$ cat src/rtl/load_store_unit_if.sv
// rtl/load_store_unit_if.sv - word-wide data memory bus between the load/store unit and memory
interface load_store_unit_if;
  logic [31:0] mem_addr;
  logic        mem_re;
  logic        mem_we;
  logic [31:0] mem_wdata;
  logic [31:0] mem_rdata;
  logic        mem_ready;

  modport master (
    output mem_addr, mem_re, mem_we, mem_wdata,
    input  mem_rdata, mem_ready
  );

  modport slave (
    input  mem_addr, mem_re, mem_we, mem_wdata,
    output mem_rdata, mem_ready
  );
endinterface

$ cat src/rtl/load_store_unit.sv
// rtl/load_store_unit.sv - memory-access stage: zero-extending loads, read-modify-write sub-word stores
module load_store_unit #(
  parameter int MAX_WAIT = 255
) (
  input  logic                clock,
  input  logic                reset,
  input  logic                start,
  input  logic [4:0]          op,
  input  logic [31:0]         addr,
  input  logic [31:0]         wdata,
  output logic                busy,
  output logic                done,
  output logic                err,
  output logic [31:0]         rdata,
  load_store_unit_if.master   mem
);

  localparam logic [4:0] OP_LBU = 5'd12;
  localparam logic [4:0] OP_LHU = 5'd13;
  localparam logic [4:0] OP_LW  = 5'd14;
  localparam logic [4:0] OP_SB  = 5'd15;
  localparam logic [4:0] OP_SH  = 5'd16;
  localparam logic [4:0] OP_SW  = 5'd17;

  typedef enum logic [2:0] {IDLE, RD, MERGE, WR, DONE} state_t;

  state_t      state_q, state_d;
  logic [4:0]  op_q;
  logic [31:0] addr_q;
  logic [15:0] wdata_q;
  logic [31:0] wr_word;
  logic [31:0] rdata_q;
  logic        err_q;
  logic [15:0] wait_cnt;

  logic        illegal, misaligned, bad, load_q, at_limit;
  logic [4:0]  sh;
  logic [31:0] rd_sh, ld_data, ins, mask, merged;

  assign illegal    = (op < OP_LBU) || (op > OP_SW);
  assign misaligned = ((op == OP_LHU || op == OP_SH) && addr[0]) ||
                      ((op == OP_LW  || op == OP_SW) && addr[1:0] != 2'b00);
  assign bad        = illegal || misaligned;
  assign load_q     = (op_q == OP_LBU) || (op_q == OP_LHU) || (op_q == OP_LW);
  assign at_limit   = (wait_cnt == 16'(MAX_WAIT - 1));

  // Accepted halfword accesses are aligned, so one shifter serves both lane sizes.
  assign sh      = {addr_q[1:0], 3'b000};
  assign rd_sh   = mem.mem_rdata >> sh;
  assign ld_data = (op_q == OP_LBU) ? {24'b0, rd_sh[7:0]} :
                   (op_q == OP_LHU) ? {16'b0, rd_sh[15:0]} : mem.mem_rdata;
  assign ins     = (op_q == OP_SB) ? {24'b0, wdata_q[7:0]} : {16'b0, wdata_q};
  assign mask    = (op_q == OP_SB) ? 32'h0000_00FF : 32'h0000_FFFF;
  assign merged  = (wr_word & ~(mask << sh)) | (ins << sh);

  always_ff @(posedge clock) begin
    if (!reset) state_q <= IDLE;
    else        state_q <= state_d;
  end

  always_comb begin
    state_d = state_q;
    case (state_q)
      IDLE:  if (start) state_d = bad ? DONE : ((op == OP_SW) ? WR : RD);
      RD: begin
        if (mem.mem_ready) state_d = load_q ? DONE : MERGE;
        else if (at_limit) state_d = DONE;
      end
      MERGE: state_d = WR;
      WR:    if (mem.mem_ready || at_limit) state_d = DONE;
      DONE:  state_d = IDLE;
      default: state_d = IDLE;
    endcase
  end

  always_comb begin
    busy       = 1'b0;
    done       = 1'b0;
    mem.mem_re = 1'b0;
    mem.mem_we = 1'b0;
    case (state_q)
      RD:      begin busy = 1'b1; mem.mem_re = 1'b1; end
      MERGE:   busy = 1'b1;
      WR:      begin busy = 1'b1; mem.mem_we = 1'b1; end
      DONE:    done = 1'b1;
      default: ;
    endcase
  end

  always_ff @(posedge clock) begin
    if (!reset) begin
      op_q     <= '0;
      addr_q   <= '0;
      wdata_q  <= '0;
      wr_word  <= '0;
      rdata_q  <= '0;
      err_q    <= 1'b0;
      wait_cnt <= '0;
    end else begin
      case (state_q)
        IDLE: if (start) begin
          op_q     <= op;
          addr_q   <= addr;
          wdata_q  <= wdata[15:0];
          err_q    <= bad;
          wait_cnt <= '0;
          if (op == OP_SW && !bad) wr_word <= wdata;
        end
        RD: begin
          if (mem.mem_ready) begin
            if (load_q) rdata_q <= ld_data;
            else        wr_word <= mem.mem_rdata;
          end else begin
            wait_cnt <= wait_cnt + 16'd1;
            if (at_limit) err_q <= 1'b1;
          end
        end
        MERGE: begin
          wr_word  <= merged;
          wait_cnt <= '0;
        end
        WR: if (!mem.mem_ready) begin
          wait_cnt <= wait_cnt + 16'd1;
          if (at_limit) err_q <= 1'b1;
        end
        default: ;
      endcase
    end
  end

  assign err           = err_q;
  assign rdata         = rdata_q;
  assign mem.mem_addr  = {addr_q[31:2], 2'b00};
  assign mem.mem_wdata = wr_word;

endmodule

$ cat src/flat_wrapper.sv
// flat-port wrapper written by rule: the top's interface ports become plain ports
module load_store_unit_flat 
#(
  parameter int MAX_WAIT = 255
)
  (clock, reset, start, op, addr, wdata, busy, done, err, rdata, mem_mem_addr, mem_mem_re, mem_mem_we, mem_mem_wdata, mem_mem_rdata, mem_mem_ready);
  load_store_unit_if mem_i ();
  input  logic clock;
  input  logic reset;
  input  logic start;
  input  logic [4:0] op;
  input  logic [31:0] addr;
  input  logic [31:0] wdata;
  output logic busy;
  output logic done;
  output logic err;
  output logic [31:0] rdata;
  output wire logic [$bits(mem_i.mem_addr)-1:0] mem_mem_addr;
  output wire logic [$bits(mem_i.mem_re)-1:0] mem_mem_re;
  output wire logic [$bits(mem_i.mem_we)-1:0] mem_mem_we;
  output wire logic [$bits(mem_i.mem_wdata)-1:0] mem_mem_wdata;
  input wire logic [$bits(mem_i.mem_rdata)-1:0] mem_mem_rdata;
  input wire logic [$bits(mem_i.mem_ready)-1:0] mem_mem_ready;
  assign mem_mem_addr = mem_i.mem_addr;
  assign mem_mem_re = mem_i.mem_re;
  assign mem_mem_we = mem_i.mem_we;
  assign mem_mem_wdata = mem_i.mem_wdata;
  assign mem_i.mem_rdata = mem_mem_rdata;
  assign mem_i.mem_ready = mem_mem_ready;
  load_store_unit #(.MAX_WAIT(MAX_WAIT)) u_core (.clock(clock), .reset(reset), .start(start), .op(op), .addr(addr), .wdata(wdata), .busy(busy), .done(done), .err(err), .rdata(rdata), .mem(mem_i));
endmodule
$ cat config.mk
export PLATFORM = asap7
export DESIGN_NAME = load_store_unit_flat
export DESIGN_NICKNAME = d
export VERILOG_FILES = /design/src/rtl/load_store_unit_if.sv /design/src/rtl/load_store_unit.sv /design/src/flat_wrapper.sv
export SDC_FILE = /design/constraint.sdc
export NUM_CORES = 1
export LEC_CHECK = 0
export BUFFER_PORTS_ARGS = -buffer_cell BUFx2_ASAP7_75t_R
export CORE_MARGIN = 2.5
export CORE_UTILIZATION = 40
export CORNER = TC
export DETAILED_ROUTE_END_ITERATION = 10
export GPL_TIMING_DRIVEN = 0
export PLACE_DENSITY = 0.64
export SYNTH_ARGS = -nofsm -noshare
export SYNTH_HDL_FRONTEND = slang
export SYNTH_SLANG_ARGS = --single-unit
$ cat constraint.sdc
# times in ps, capacitances in fF
create_clock -name clock -period 1020 [get_ports clock]
set_input_delay 204 -clock clock [delete_from_list [all_inputs] [get_ports clock]]
set_output_delay 204 -clock clock [all_outputs]
set_load 0.5 [all_outputs]
$ cat asap7_excerpts/config.mk
# Some lines of asap7/config.mk
# A value set with ?= is a default, which the design's own settings replace.
export DONT_USE_CELLS          = *x1p*_ASAP7* *xp*_ASAP7*
export DONT_USE_CELLS          += SDF* ICG*
export PLACE_DENSITY ?= 0.60
export MIN_ROUTING_LAYER       ?= M2
export MIN_CLK_ROUTING_LAYER   ?= M4
export MAX_ROUTING_LAYER       ?= M7
$ cat asap7_excerpts/tech.lef
# Some lines of asap7/lef/asap7_tech_1x_201209.lef
LAYER M1
  TYPE ROUTING ;
  DIRECTION VERTICAL ;
  PITCH 0.036 ;
  WIDTH 0.018 ;
END M1
LAYER M2
  TYPE ROUTING ;
  DIRECTION HORIZONTAL ;
  WIDTH 0.018 ;
  PITCH 0.045 0.036 ;
END M2
LAYER M3
  TYPE ROUTING ;
  DIRECTION VERTICAL ;
  PITCH 0.036 ;
  WIDTH 0.018 ;
END M3
LAYER M4
  TYPE ROUTING ;
  DIRECTION HORIZONTAL ;
  PITCH 0.048 ;
  WIDTH 0.024 ;
END M4
LAYER M5
  TYPE ROUTING ;
  DIRECTION VERTICAL ;
  PITCH 0.048 ;
  WIDTH 0.024 ;
END M5
LAYER M6
  TYPE ROUTING ;
  DIRECTION HORIZONTAL ;
  PITCH 0.064 ;
  WIDTH 0.032 ;
END M6
LAYER M7
  TYPE ROUTING ;
  DIRECTION VERTICAL ;
  PITCH 0.064 ;
  WIDTH 0.032 ;
  TYPE ROUTING ;
  DIRECTION VERTICAL ;
END M7
# Some lines of asap7/lef/asap7sc7p5t_28_R_1x_220121a.lef
SITE asap7sc7p5t
  CLASS CORE ;
  SIZE 0.054 BY 0.270 ;
END asap7sc7p5t
$ cat asap7_excerpts/setRC.tcl
# Some lines of asap7/setRC.tcl
# Resistance in kohm and capacitance in fF, per um of wire. Final timing uses extracted values instead.
set_layer_rc -layer M2 -resistance 4.62311E-02 -capacitance 1.84542E-01
set_layer_rc -layer M3 -resistance 3.63251E-02 -capacitance 1.53955E-01
set_layer_rc -layer M4 -resistance 2.03083E-02 -capacitance 1.89434E-01
set_layer_rc -layer M5 -resistance 1.93005E-02 -capacitance 1.71593E-01
set_layer_rc -layer M6 -resistance 1.18619E-02 -capacitance 1.76146E-01
set_layer_rc -layer M7 -resistance 1.25311E-02 -capacitance 1.47030E-01
set_wire_rc -signal -resistance 3.23151E-02 -capacitance 1.73323E-01
set_wire_rc -clock -resistance 5.13971E-02 -capacitance 1.44549E-01
$ cat asap7_excerpts/cells.lib
/* Excerpt of the cell library that the flow read, with its values unchanged. Cells: for some kinds
   of gate, the type with the most instances after synthesis of the first run. Some cells of the
   worst setup path after synthesis of the first run are included. Some of that path's arcs have
   their delay table, with only the index points near the path's slews and loads. Where several
   tables fit an arc's edges, the slowest sets its delay; tables that set no delay on this path are
   left out. Further tables are examples, with their first few index points only. All files have the
   units and conditions of the first. Other cells, attributes and tables are omitted. */
/* asap7/lib/NLDM/asap7sc7p5t_AO_RVT_TT_nldm_211120.lib.gz */
library (asap7sc7p5t_AO_RVT_TT_nldm_211120) {
  delay_model : table_lookup;
  capacitive_load_unit (1,ff);
  leakage_power_unit : "1pW";
  time_unit : "1ps";
  voltage_unit : "1V";
  nom_temperature : 25;
  nom_voltage : 0.7;
  operating_conditions (PVT_0P7V_25C) {
    process : 1;
    temperature : 25;
    voltage : 0.7;
  }
  cell (AO21x1_ASAP7_75t_R) {
    area : 0.08748;
    leakage_power () {
      value : 121.333;
    }
    pin (Y) {
      direction : output;
      function : "(A1 * A2) + (B)";
    }
    pin (A1) {
      direction : input;
      capacitance : 0.556025;
    }
    pin (A2) {
      direction : input;
      capacitance : 0.57002;
    }
    pin (B) {
      direction : input;
      capacitance : 0.570737;
    }
  }
}
/* asap7/lib/NLDM/asap7sc7p5t_INVBUF_RVT_TT_nldm_220122.lib.gz */
library (asap7sc7p5t_INVBUF_RVT_TT_nldm_211120) {
  lu_table_template (delay_template_7x7_x1) {
    variable_1 : input_net_transition;
    variable_2 : total_output_net_capacitance;
  }
  cell (INVx1_ASAP7_75t_R) {
    area : 0.04374;
    leakage_power () {
      value : 51.1588;
    }
    pin (Y) {
      direction : output;
      function : "!A";
      timing () {
        related_pin : "A";
        timing_sense : negative_unate;
        timing_type : combinational;
        cell_rise (delay_template_7x7_x1) {
          index_1 ("5, 10");
          index_2 ("1.44, 2.88");
          values ( \
            "9.84125, 15.5755", \
            "11.6159, 17.3129" \
          );
        }
      }
    }
    pin (A) {
      direction : input;
      capacitance : 0.619928;
    }
  }
}
/* asap7/lib/NLDM/asap7sc7p5t_OA_RVT_TT_nldm_211120.lib.gz */
library (asap7sc7p5t_OA_RVT_TT_nldm_211120) {
  lu_table_template (delay_template_7x7_x1) {
    variable_1 : input_net_transition;
    variable_2 : total_output_net_capacitance;
  }
  cell (OA211x2_ASAP7_75t_R) {
    area : 0.11664;
    pin (Y) {
      direction : output;
      function : "(A1 * B * C) + (A2 * B * C)";
      timing () {
        related_pin : "B";
        timing_sense : positive_unate;
        timing_type : combinational;
        when : "(A1 * !A2 * C)";
        cell_rise (delay_template_7x7_x1) {
          index_1 ("10, 20, 40");
          index_2 ("1.44, 2.88");
          values ( \
            "28.1596, 32.3016", \
            "30.5514, 34.6914", \
            "35.2752, 39.3389" \
          );
        }
      }
    }
    pin (A1) {
      direction : input;
      capacitance : 0.488092;
    }
    pin (A2) {
      direction : input;
      capacitance : 0.516908;
    }
    pin (B) {
      direction : input;
      capacitance : 0.393812;
    }
    pin (C) {
      direction : input;
      capacitance : 0.404454;
    }
  }
}
/* asap7/lib/NLDM/asap7sc7p5t_SEQ_RVT_TT_nldm_220123.lib */
library (asap7sc7p5t_SEQ_RVT_TT_nldm_220123) {
  power_lut_template (passive_power_template_7x1) {
    variable_1 : input_transition_time;
  }
  cell (DFFHQNx1_ASAP7_75t_R) {
    area : 0.2916;
    leakage_power () {
      value : 229.737;
    }
    pin (QN) {
      direction : output;
      function : "IQN";
    }
    pin (CLK) {
      direction : input;
      capacitance : 0.474736;
      internal_power () {
        when : "(!D * !QN)";
        fall_power (passive_power_template_7x1) {
          index_1 ("5, 10, 20");
          values ( \
            "0.573837, 0.570405, 0.564506" \
          );
        }
      }
    }
    pin (D) {
      direction : input;
      capacitance : 0.558822;
    }
    ff (IQN,IQNN) {
      clocked_on : "CLK";
      next_state : "!D";
    }
  }
}
/* asap7/lib/NLDM/asap7sc7p5t_SIMPLE_RVT_TT_nldm_211120.lib.gz */
library (asap7sc7p5t_SIMPLE_RVT_TT_nldm_211120) {
  lu_table_template (delay_template_7x7_x1) {
    variable_1 : input_net_transition;
    variable_2 : total_output_net_capacitance;
  }
  cell (AND4x1_ASAP7_75t_R) {
    area : 0.10206;
    pin (Y) {
      direction : output;
      function : "(A * B * C * D)";
      timing () {
        related_pin : "B";
        timing_sense : positive_unate;
        timing_type : combinational;
        cell_rise (delay_template_7x7_x1) {
          index_1 ("10, 20");
          index_2 ("0.72, 1.44, 2.88");
          values ( \
            "29.0644, 33.2194, 40.2012", \
            "31.2459, 35.3909, 42.3627" \
          );
        }
      }
    }
    pin (A) {
      direction : input;
      capacitance : 0.59462;
    }
    pin (B) {
      direction : input;
      capacitance : 0.552521;
    }
    pin (C) {
      direction : input;
      capacitance : 0.549304;
    }
    pin (D) {
      direction : input;
      capacitance : 0.567779;
    }
  }
  cell (NAND2x1_ASAP7_75t_R) {
    area : 0.08748;
    pin (Y) {
      direction : output;
      function : "(!A) + (!B)";
      timing () {
        related_pin : "B";
        timing_sense : negative_unate;
        timing_type : combinational;
        cell_rise (delay_template_7x7_x1) {
          index_1 ("20, 40");
          index_2 ("0.72, 1.44, 2.88");
          values ( \
            "13.3084, 16.7799, 22.6515", \
            "17.7759, 22.5123, 29.8862" \
          );
        }
      }
    }
    pin (A) {
      direction : input;
      capacitance : 0.990183;
    }
    pin (B) {
      direction : input;
      capacitance : 0.990331;
    }
  }
}
Cells and area after synthesis of the first run, for the excerpt's cell types

Instances and area:

| library cell                  | count | total area (µm²) |
|---|---|---|
| DFFHQNx1                      | 137   | 39.949 |
| INVx1                         | 125   | 5.468 |
| AO21x1                        | 106   | 9.273 |
| OA211x2                       | 99    | 11.547 |
| NAND2x1                       | 50    | 4.374 |
| AND4x1                        | 4     | 0.408 |
| types not in the excerpt (22) | 364   | 37.062 |
| total                         | 885   | 108.082 |

Worst setup path after synthesis of the first run, arc by arc

No wires, ideal clock.

Kind: input to register
Arrival at the input port: 204.0 ps

Arcs:

| library cell | arc   | edge in and out | input transition (ps) | output load (fF) | arc delay (ps) |
|---|---|---|---|---|---|
| INVx1        | A->Y  | fall->rise      | 0.0                   | 1.61             | 8.7 |
| AND4x1       | B->Y  | rise->rise      | 15.8                  | 0.93             | 31.5 |
| AO32x1       | B2->Y | rise->rise      | 16.5                  | 1.06             | 27.1 |
| AND5x1       | B->Y  | rise->rise      | 16.6                  | 5.09             | 57.0 |
| OAI21x1      | A2->Y | rise->fall      | 53.5                  | 1.70             | 19.5 |
| BUFx3        | A->Y  | fall->fall      | 22.5                  | 5.58             | 28.6 |
| BUFx3        | A->Y  | fall->fall      | 17.3                  | 9.90             | 31.7 |
| NAND2x1      | B->Y  | fall->rise      | 26.5                  | 0.39             | 13.0 |
| OA211x2      | B->Y  | rise->rise      | 16.7                  | 0.56             | 27.2 |

Arrival: 448.5 ps
Data required time: 999.9 ps
Slack: 551.4 ps

==> results of run 1 <==
kinds of logic (layout without fill, tap and decap cells):
| kind of cell | count (synthesis) | in the layout | share of synthesized area (%) |
|---|---|---|---|
| XOR/XNOR | 4 | 4 | 0.5936 |
| AO/OA/AOI/OAI | 318 | 318 | 33.91 |
| buffers and inverters | 225 | 460 | 11.88 |
| AND/OR/NAND/NOR | 200 | 200 | 16.61 |
| other | 1 | 2 | 0.04047 |
| flip-flops | 137 | 137 | 36.96 |
placed cells by master, fill, tap and decap left out, types with 4 or more instances in the layout:
cell      count
AND4x1        4
AO222x2      32
XOR2x2        4
NOR2x1       29
OA21x2       20
BUFx10       21
AND3x1       40
AO21x1      106
OA211x2      99
NAND2x1      50
BUFx2       299
AO221x1      17
AND2x2       50
OAI21x1      14
OAI22x1      15
OR4x1         6
BUFx3         6
DFFHQNx1    137
OR3x1         6
AO22x1       10
INVx1       125
OR2x2         7
layout make-up:
class | count | share of cell area (%)
tie | 2 | 0.06607
buffer | 100 | 5.572
sequential | 137 | 30.17
multi-input combinational | 522 | 41.72
inverter | 125 | 4.130
clock buffer | 27 | 4.174
tap | 120 | 2.643
timing repair buffer | 203 | 11.18
clock inverter | 5 | 0.3414
worst register-to-register path: cells and delay by family (launching register included):
family	cells	stage delay, ps
DFF	1	74
AOI/OAI and AO/OA	3	88
buffers and inverters	3	109
and+or+nand+nor	3	104
worst max-delay path by stage:
stage	end	slack [ps]	cells after the start
2_1_floorplan	u_core.mem.mem_wdata[10]	551	9
3_3_place_gp	u_core.mem.mem_wdata[12]	507	10
3_5_place_dp	u_core.mem.mem_wdata[13]	506	10
4_1_cts	mem_mem_re	494	4
5_1_grt	mem_mem_re	480	4
6_report	mem_mem_re	492	4
sequential cells by signal, indices dropped and copies added (netlist names):
| name | count |
|---|---|
| u_core.state_q | 3 |
| u_core.err | 1 |
| u_core.op_q | 5 |
| u_core.wait_cnt | 16 |
| u_core.addr_q | 32 |
| u_core.mem.mem_wdata | 32 |
| u_core.rdata | 32 |
| u_core.wdata_q | 16 |
layer usage:
metal | track usage (%) | vias to the layer above | part of all wire, % | routed length [um]
M1 | - | 3545 | - | -
M2 | 18.45 | 4978 | 36 | 1215
M3 | 15.20 | 659 | 42 | 1444
M4 | 6.284 | 106 | 17 | 588
M5 | 2.702 | 0 | 4.5 | 154
M6 | 0 | 0 | 0 | 0
M7 | 0 | - | 0 | 0
power by group:
group	internal (mW)	leakage [nW]	switching, mW	total (mW)
clock network	0.114	8.81	0.0669	0.181
logic	0.0805	87.5	0.0789	0.159
registers	0.186	30.4	0.0113	0.197
total	0.381	127	0.157	0.538
==> flow_metrics.py, run 1 <==
metrics = {
    "status": {
        "status": "complete, no violations",
    },
    "critical_path": {
        "cpLargestDelayFamily": "buffers and inverters",
        "crit_path_start": "u_core.state_q[0]",
        "path_class": "register to output port",
        "worstPathArrival_ps": 324,
        "cp-end-kind": "output port",
        "cp_common_cell": "BUFx2",
        "cp_slowest_stage_delay_ps": 75,
        "crit_path_start_kind": "register",
        "path_max_fanout": 10,
        "r2r_end": "u_core.mem.mem_wdata[13]",
        "r2r_slack_ps": 631,
        "r2r_cells": 9,
        "r2r-start": "u_core.state_q[0]",
        "cp.buffers_inverters": 3,
        "worstPathRequired_ps": 816,
        "worstPathCellList": "INVx1 > AND3x1 > BUFx2 > BUFx2",
        "cpMaxStageDelayCell": "DFFHQNx1",
    },
    "logic_synthesis": {
        "synth_ff_type": "DFFHQNx1",
        "syn_avg_cell_area_sq_um": 0.1221,
        "yosysUniqueCellTypes": 28,
        "async_flop_share_pct": 0,
        "seq_area_frac_synth_pct": 36.96,
        "synth_top_cell_by_area": "DFFHQNx1",
        "synthesis.area_sq_um": 108.1,
        "yosysWarnings": 1,
        "synthCells": 885,
        "ys_seq_elements": 137,
        "ys_top_cells_by_area": "DFFHQNx1 37%, OA211x2 11%, AO21x1 8.6%",
        "synth.most_common_cell": "DFFHQNx1",
        "synth_top_area_share_pct": 36.96,
        "synth_commonest_cells": "137 x DFFHQNx1, 125 x INVx1, 106 x AO21x1, 99 x OA211x2, 94 x BUFx2",
    },
    "timing": {
        "max_slew_margin_pct": 62.85,
        "period_minus_slack_ps": 528.3,
        "max_freq_mhz": 1893,
        "post-route-period-util_pct": 51.79,
        "final.setup.worst_slack_ps": 491.7,
        "setup_viol": 0,
        "fin_worst_skew_ps": 6.037,
        "worst_slew_pin_slew_ps": 118.9,
        "drv_slew": 0,
        "worst_hold_slack_ps": 67.00,
        "hold_violations": 0,
        "final.setup.tns_ps": 0,
        "grt_setup_unrepaired": "false",
    },
    "cts": {
        "cts_max_level": 4,
        "cts-root-buf": "BUFx4",
        "clk_pin_slew_ps": 17,
        "cts_buffer_depth": 2,
        "cts_tree": "done",
        "cts_setup_buffers": 0,
        "clock-sinks": 137,
        "clock_latency_ps": 85,
        "cts-resized-gates": 0,
        "cts_buffers": 17,
        "cts_hold_buf": 0,
    },
    "final_layout": {
        "fin_area_sq_um": 132.4,
        "syn2layout_area_growth_pct": 22.50,
        "drive_gt1_share_pct": 48.88,
        "multi_input_comb_area_sq_um": 55.24,
        "finish.utilization_pct": 49.95,
        "final.fill_count": 1462,
        "layoutNonFillerInstCount": 1241,
        "antenna_cells": 0,
        "final_nets": 1213,
        "seqCellArea_sq_um": 39.95,
    },
    "routing": {
        "postRouteWirelength_mm": 3.403,
        "ant_nets": 0,
        "wl_per_cell_um": 2.742,
        "post-route-drc-count": 0,
        "drtIter0Drc": 295,
        "dr.pass1.iters": 4,
        "num_vias": 9288,
        "drt-vias-per-instance": 7.484,
    },
    "placement": {
        "dpl_worst_slack_ps": 505.7,
        "placed_cells": 1209,
        "place_area_sq_um": 126.4,
        "io_buffers": 203,
        "post-dp-hpwl_mm": 2.737,
        "globalplace.congestion": 0.5950,
    },
    "floorplanning": {
        "coreArea_sq_um": 265.1,
        "rows": 60,
        "die_area_sq_um": 459.5,
        "die_x_um": 21.44,
        "io_pins": 206,
        "start_util_pct": 40.78,
        "die-height_um": 21.44,
    },
    "worst_hold_path": {
        "hp-class": "register to register",
        "min_from": "u_core.wait_cnt[7]",
        "holdPathStages": 2,
        "hold_end": "u_core.wait_cnt[7]",
    },
    "grt": {
        "grt_pass1_wl_mm": 4.885,
        "grt_pass1_vias": 8209,
        "grt_overflow": 0,
        "gr-usage-all-layers_pct": 8.620,
        "grt_max_degree": 17,
    },
    "pwr": {
        "ir_worst_vdd_v": 0.001341,
        "cellLeakagePower_nw": 126.7,
        "power_density_nw_per_um2": 4064,
        "total_power_uw": 538.0,
    },
    "run": {
        "drv_cap": 0,
    },
}
(Power assumes the default switching activity.)
==> inputs of run 2 (changes only) <==
ABC_AREA = 1   (was unset)
PLACE_DENSITY = 0.65   (was 0.64)
clock period = 460 ps   (was 1020 ps; I/O delays follow)
==> flow_metrics.py, run 2 <==
metrics = {
    "cts": {
        "cts-root-buf": "BUFx4",
        "clk_pin_slew_ps": 18,
        "cts_setup_buffers": 0,
        "cts_buffers": 17,
        "cts_max_level": 4,
        "cts_tree": "done",
        "clock_latency_ps": 87,
        "cts_buffer_depth": 2,
        "clock-sinks": 137,
        "cts_hold_buf": 0,
        "cts-resized-gates": 0,
    },
    "placement": {
        "dpl_worst_slack_ps": 97.48,
        "placed_cells": 1423,
        "io_buffers": 201,
        "place_area_sq_um": 147.1,
        "post-dp-hpwl_mm": 3.164,
        "globalplace.congestion": 0.5986,
    },
    "grt": {
        "grt_max_degree": 17,
        "gr-usage-all-layers_pct": 8.591,
        "grt_pass1_wl_mm": 5.608,
        "grt_overflow": 0,
        "grt_pass1_vias": 9217,
    },
    "final_layout": {
        "final_nets": 1417,
        "finish.utilization_pct": 49.14,
        "syn2layout_area_growth_pct": 19.89,
        "fin_area_sq_um": 154.1,
        "drive_gt1_share_pct": 35.85,
        "final.fill_count": 1737,
        "layoutNonFillerInstCount": 1455,
        "final_cell_mix": "299 x BUFx2, 159 x INVx1, 137 x DFFHQNx1",
        "mostFrequentLayoutCell": "BUFx2",
        "antenna_cells": 0,
    },
    "routing": {
        "wl_per_cell_um": 2.637,
        "drtIter0Drc": 238,
        "wl_m3_mm": 1.622,
        "dr.pass1.iters": 3,
        "ant_nets": 0,
        "drt-m2-wl_mm": 1.501,
        "drt-vias-per-instance": 7.112,
        "num_vias": 10350,
        "post-route-drc-count": 0,
        "wl_m4_um": 581,
        "postRouteWirelength_mm": 3.837,
    },
    "floorplanning": {
        "rows": 65,
        "coreArea_sq_um": 313.7,
        "io_pins": 206,
        "die_x_um": 22.93,
        "die-height_um": 22.93,
        "die_area_sq_um": 525.7,
        "start_util_pct": 40.99,
    },
    "timing": {
        "fin_worst_skew_ps": 6.157,
        "max_freq_mhz": 2552,
        "hold_violations": 0,
        "period_minus_slack_ps": 391.9,
        "setup_viol": 0,
        "post-route-period-util_pct": 85.20,
        "max_slew_margin_pct": 65.83,
        "worst_hold_slack_ps": 36.99,
        "final.setup.tns_ps": 0,
        "drv_slew": 0,
        "worst_slew_pin_slew_ps": 109.4,
        "final.setup.worst_slack_ps": 68.10,
        "grt_setup_unrepaired": "false",
    },
    "critical_path": {
        "r2r-start": "u_core.op_q[1]",
        "cp-end-kind": "output port",
        "crit_path_start": "u_core.state_q[0]",
        "crit_path_start_kind": "register",
        "r2r_end": "u_core.rdata[25]",
        "path_class": "register to output port",
        "r2r_slack_ps": 129,
        "worstPathArrival_ps": 300,
        "path_max_fanout": 10,
        "r2r_cells": 8,
        "worstPathRequired_ps": 368,
    },
    "pwr": {
        "cellLeakagePower_nw": 137.3,
        "p_sw_uw": 706.7,
        "p_int_mw": 1.044,
        "swShare_pct": 40.36,
        "p_clk_share_pct": 24.8,
        "total_power_mw": 1.751,
        "ir_worst_vdd_v": 0.003677,
        "comb_power_share_pct": 45.5,
        "power_density_nw_per_um2": 11360,
        "p_seq_share_pct": 29.7,
    },
    "logic_synthesis": {
        "synth_top_area_share_pct": 31.07,
        "yosysUniqueCellTypes": 30,
        "yosysWarnings": 1,
        "synthCells": 1091,
        "seq_area_frac_synth_pct": 31.07,
        "synth_top_cell_by_area": "DFFHQNx1",
        "synth.most_common_cell": "INVx1",
        "async_flop_share_pct": 0,
        "synth_commonest_cells": "159 x INVx1, 137 x DFFHQNx1, 114 x NAND2x1, 108 x NOR2x1, 98 x BUFx2",
        "syn_avg_cell_area_sq_um": 0.1178,
        "synthesis.area_sq_um": 128.6,
        "synth_ff_type": "DFFHQNx1",
        "ys_seq_elements": 137,
        "ys_top_cells_by_area": "DFFHQNx1 31%, NAND2x1 7.8%, OAI21x1 7.7%",
    },
    "worst_hold_path": {
        "holdPathStages": 2,
        "hp-class": "input pin to register",
        "min_from": "addr[7]",
        "hold_end": "u_core.addr_q[7]",
    },
    "run": {
        "drv_cap": 0,
    },
    "status": {
        "status": "complete, no violations",
    },
}
run 2: cell count changes after synthesis, moves of 40 or more:
cell     delta
AND2x2     -40
OAI21x1    +71
AOI21x1    +54
NAND2x1    +64
NAND3x1    +43
AO21x1     -61
NOR2x1     +79
OA211x2    -44
run 2: cell families (layout without fill, tap and decap cells):
kind of cell    count (synthesis)  after routing  share of synthesized area [%]
compound gates                348            348                          31.28
buf+inv                       274            507                          12.28
simple gates                  331            331                          25.33
flops                         137            137                          31.07
other cells                     1              2                        0.03402
run 2: how the worst max path moves through the flow:
stage | to | slack (ps) | cells past startpoint
4_1_cts | mem_mem_re | 67 | 6
3_5_place_dp | u_core.mem.mem_wdata[24] | 97 | 11
3_3_place_gp | u_core.mem.mem_wdata[25] | 100 | 11
6_report | mem_mem_re | 68 | 6
5_1_grt | mem_mem_re | 56 | 6
2_1_floorplan | u_core.mem.mem_wdata[22] | 139 | 10
run 2: critical path, cell delays in order, from the launching register on:
cell      delay [ps]
DFFHQNx1          53
BUFx6f            26
INVx3             11
AND3x4            25
BUFx6f            22
BUFx2             43
BUFx2             30
run 2: final cells by class:
cell class	count	area [sq um]	area share (%)
Multi-Input combinational cell	679	72.78	47.22
Clock buffer	21	5.118	3.320
Clock inverter	11	1.968	1.277
Timing Repair Buffer	201	14.65	9.506
Buffer	110	8.515	5.524
Tap cell	130	3.791	2.459
Tie cell	2	0.08748	0.05675
Sequential cell	137	39.95	25.92
Inverter	164	7.275	4.720
run 2: routing by layer:
metal	track usage (%)	vias to the layer above
M6	0	0
M1	-	4000
M7	0	-
M2	19.73	5553
M5	2.177	2
M3	15.02	690
M4	5.262	103
run 2: power by group through the flow:
stage	combinational [mW]	clock (mW)	sequential, mW
floorplan	0.632	0	0.528
global placement	0.793	0	0.533
detailed placement	0.797	0	0.533
CTS	0.799	0.438	0.520
global route	0.838	0.450	0.523
finish	0.797	0.435	0.520
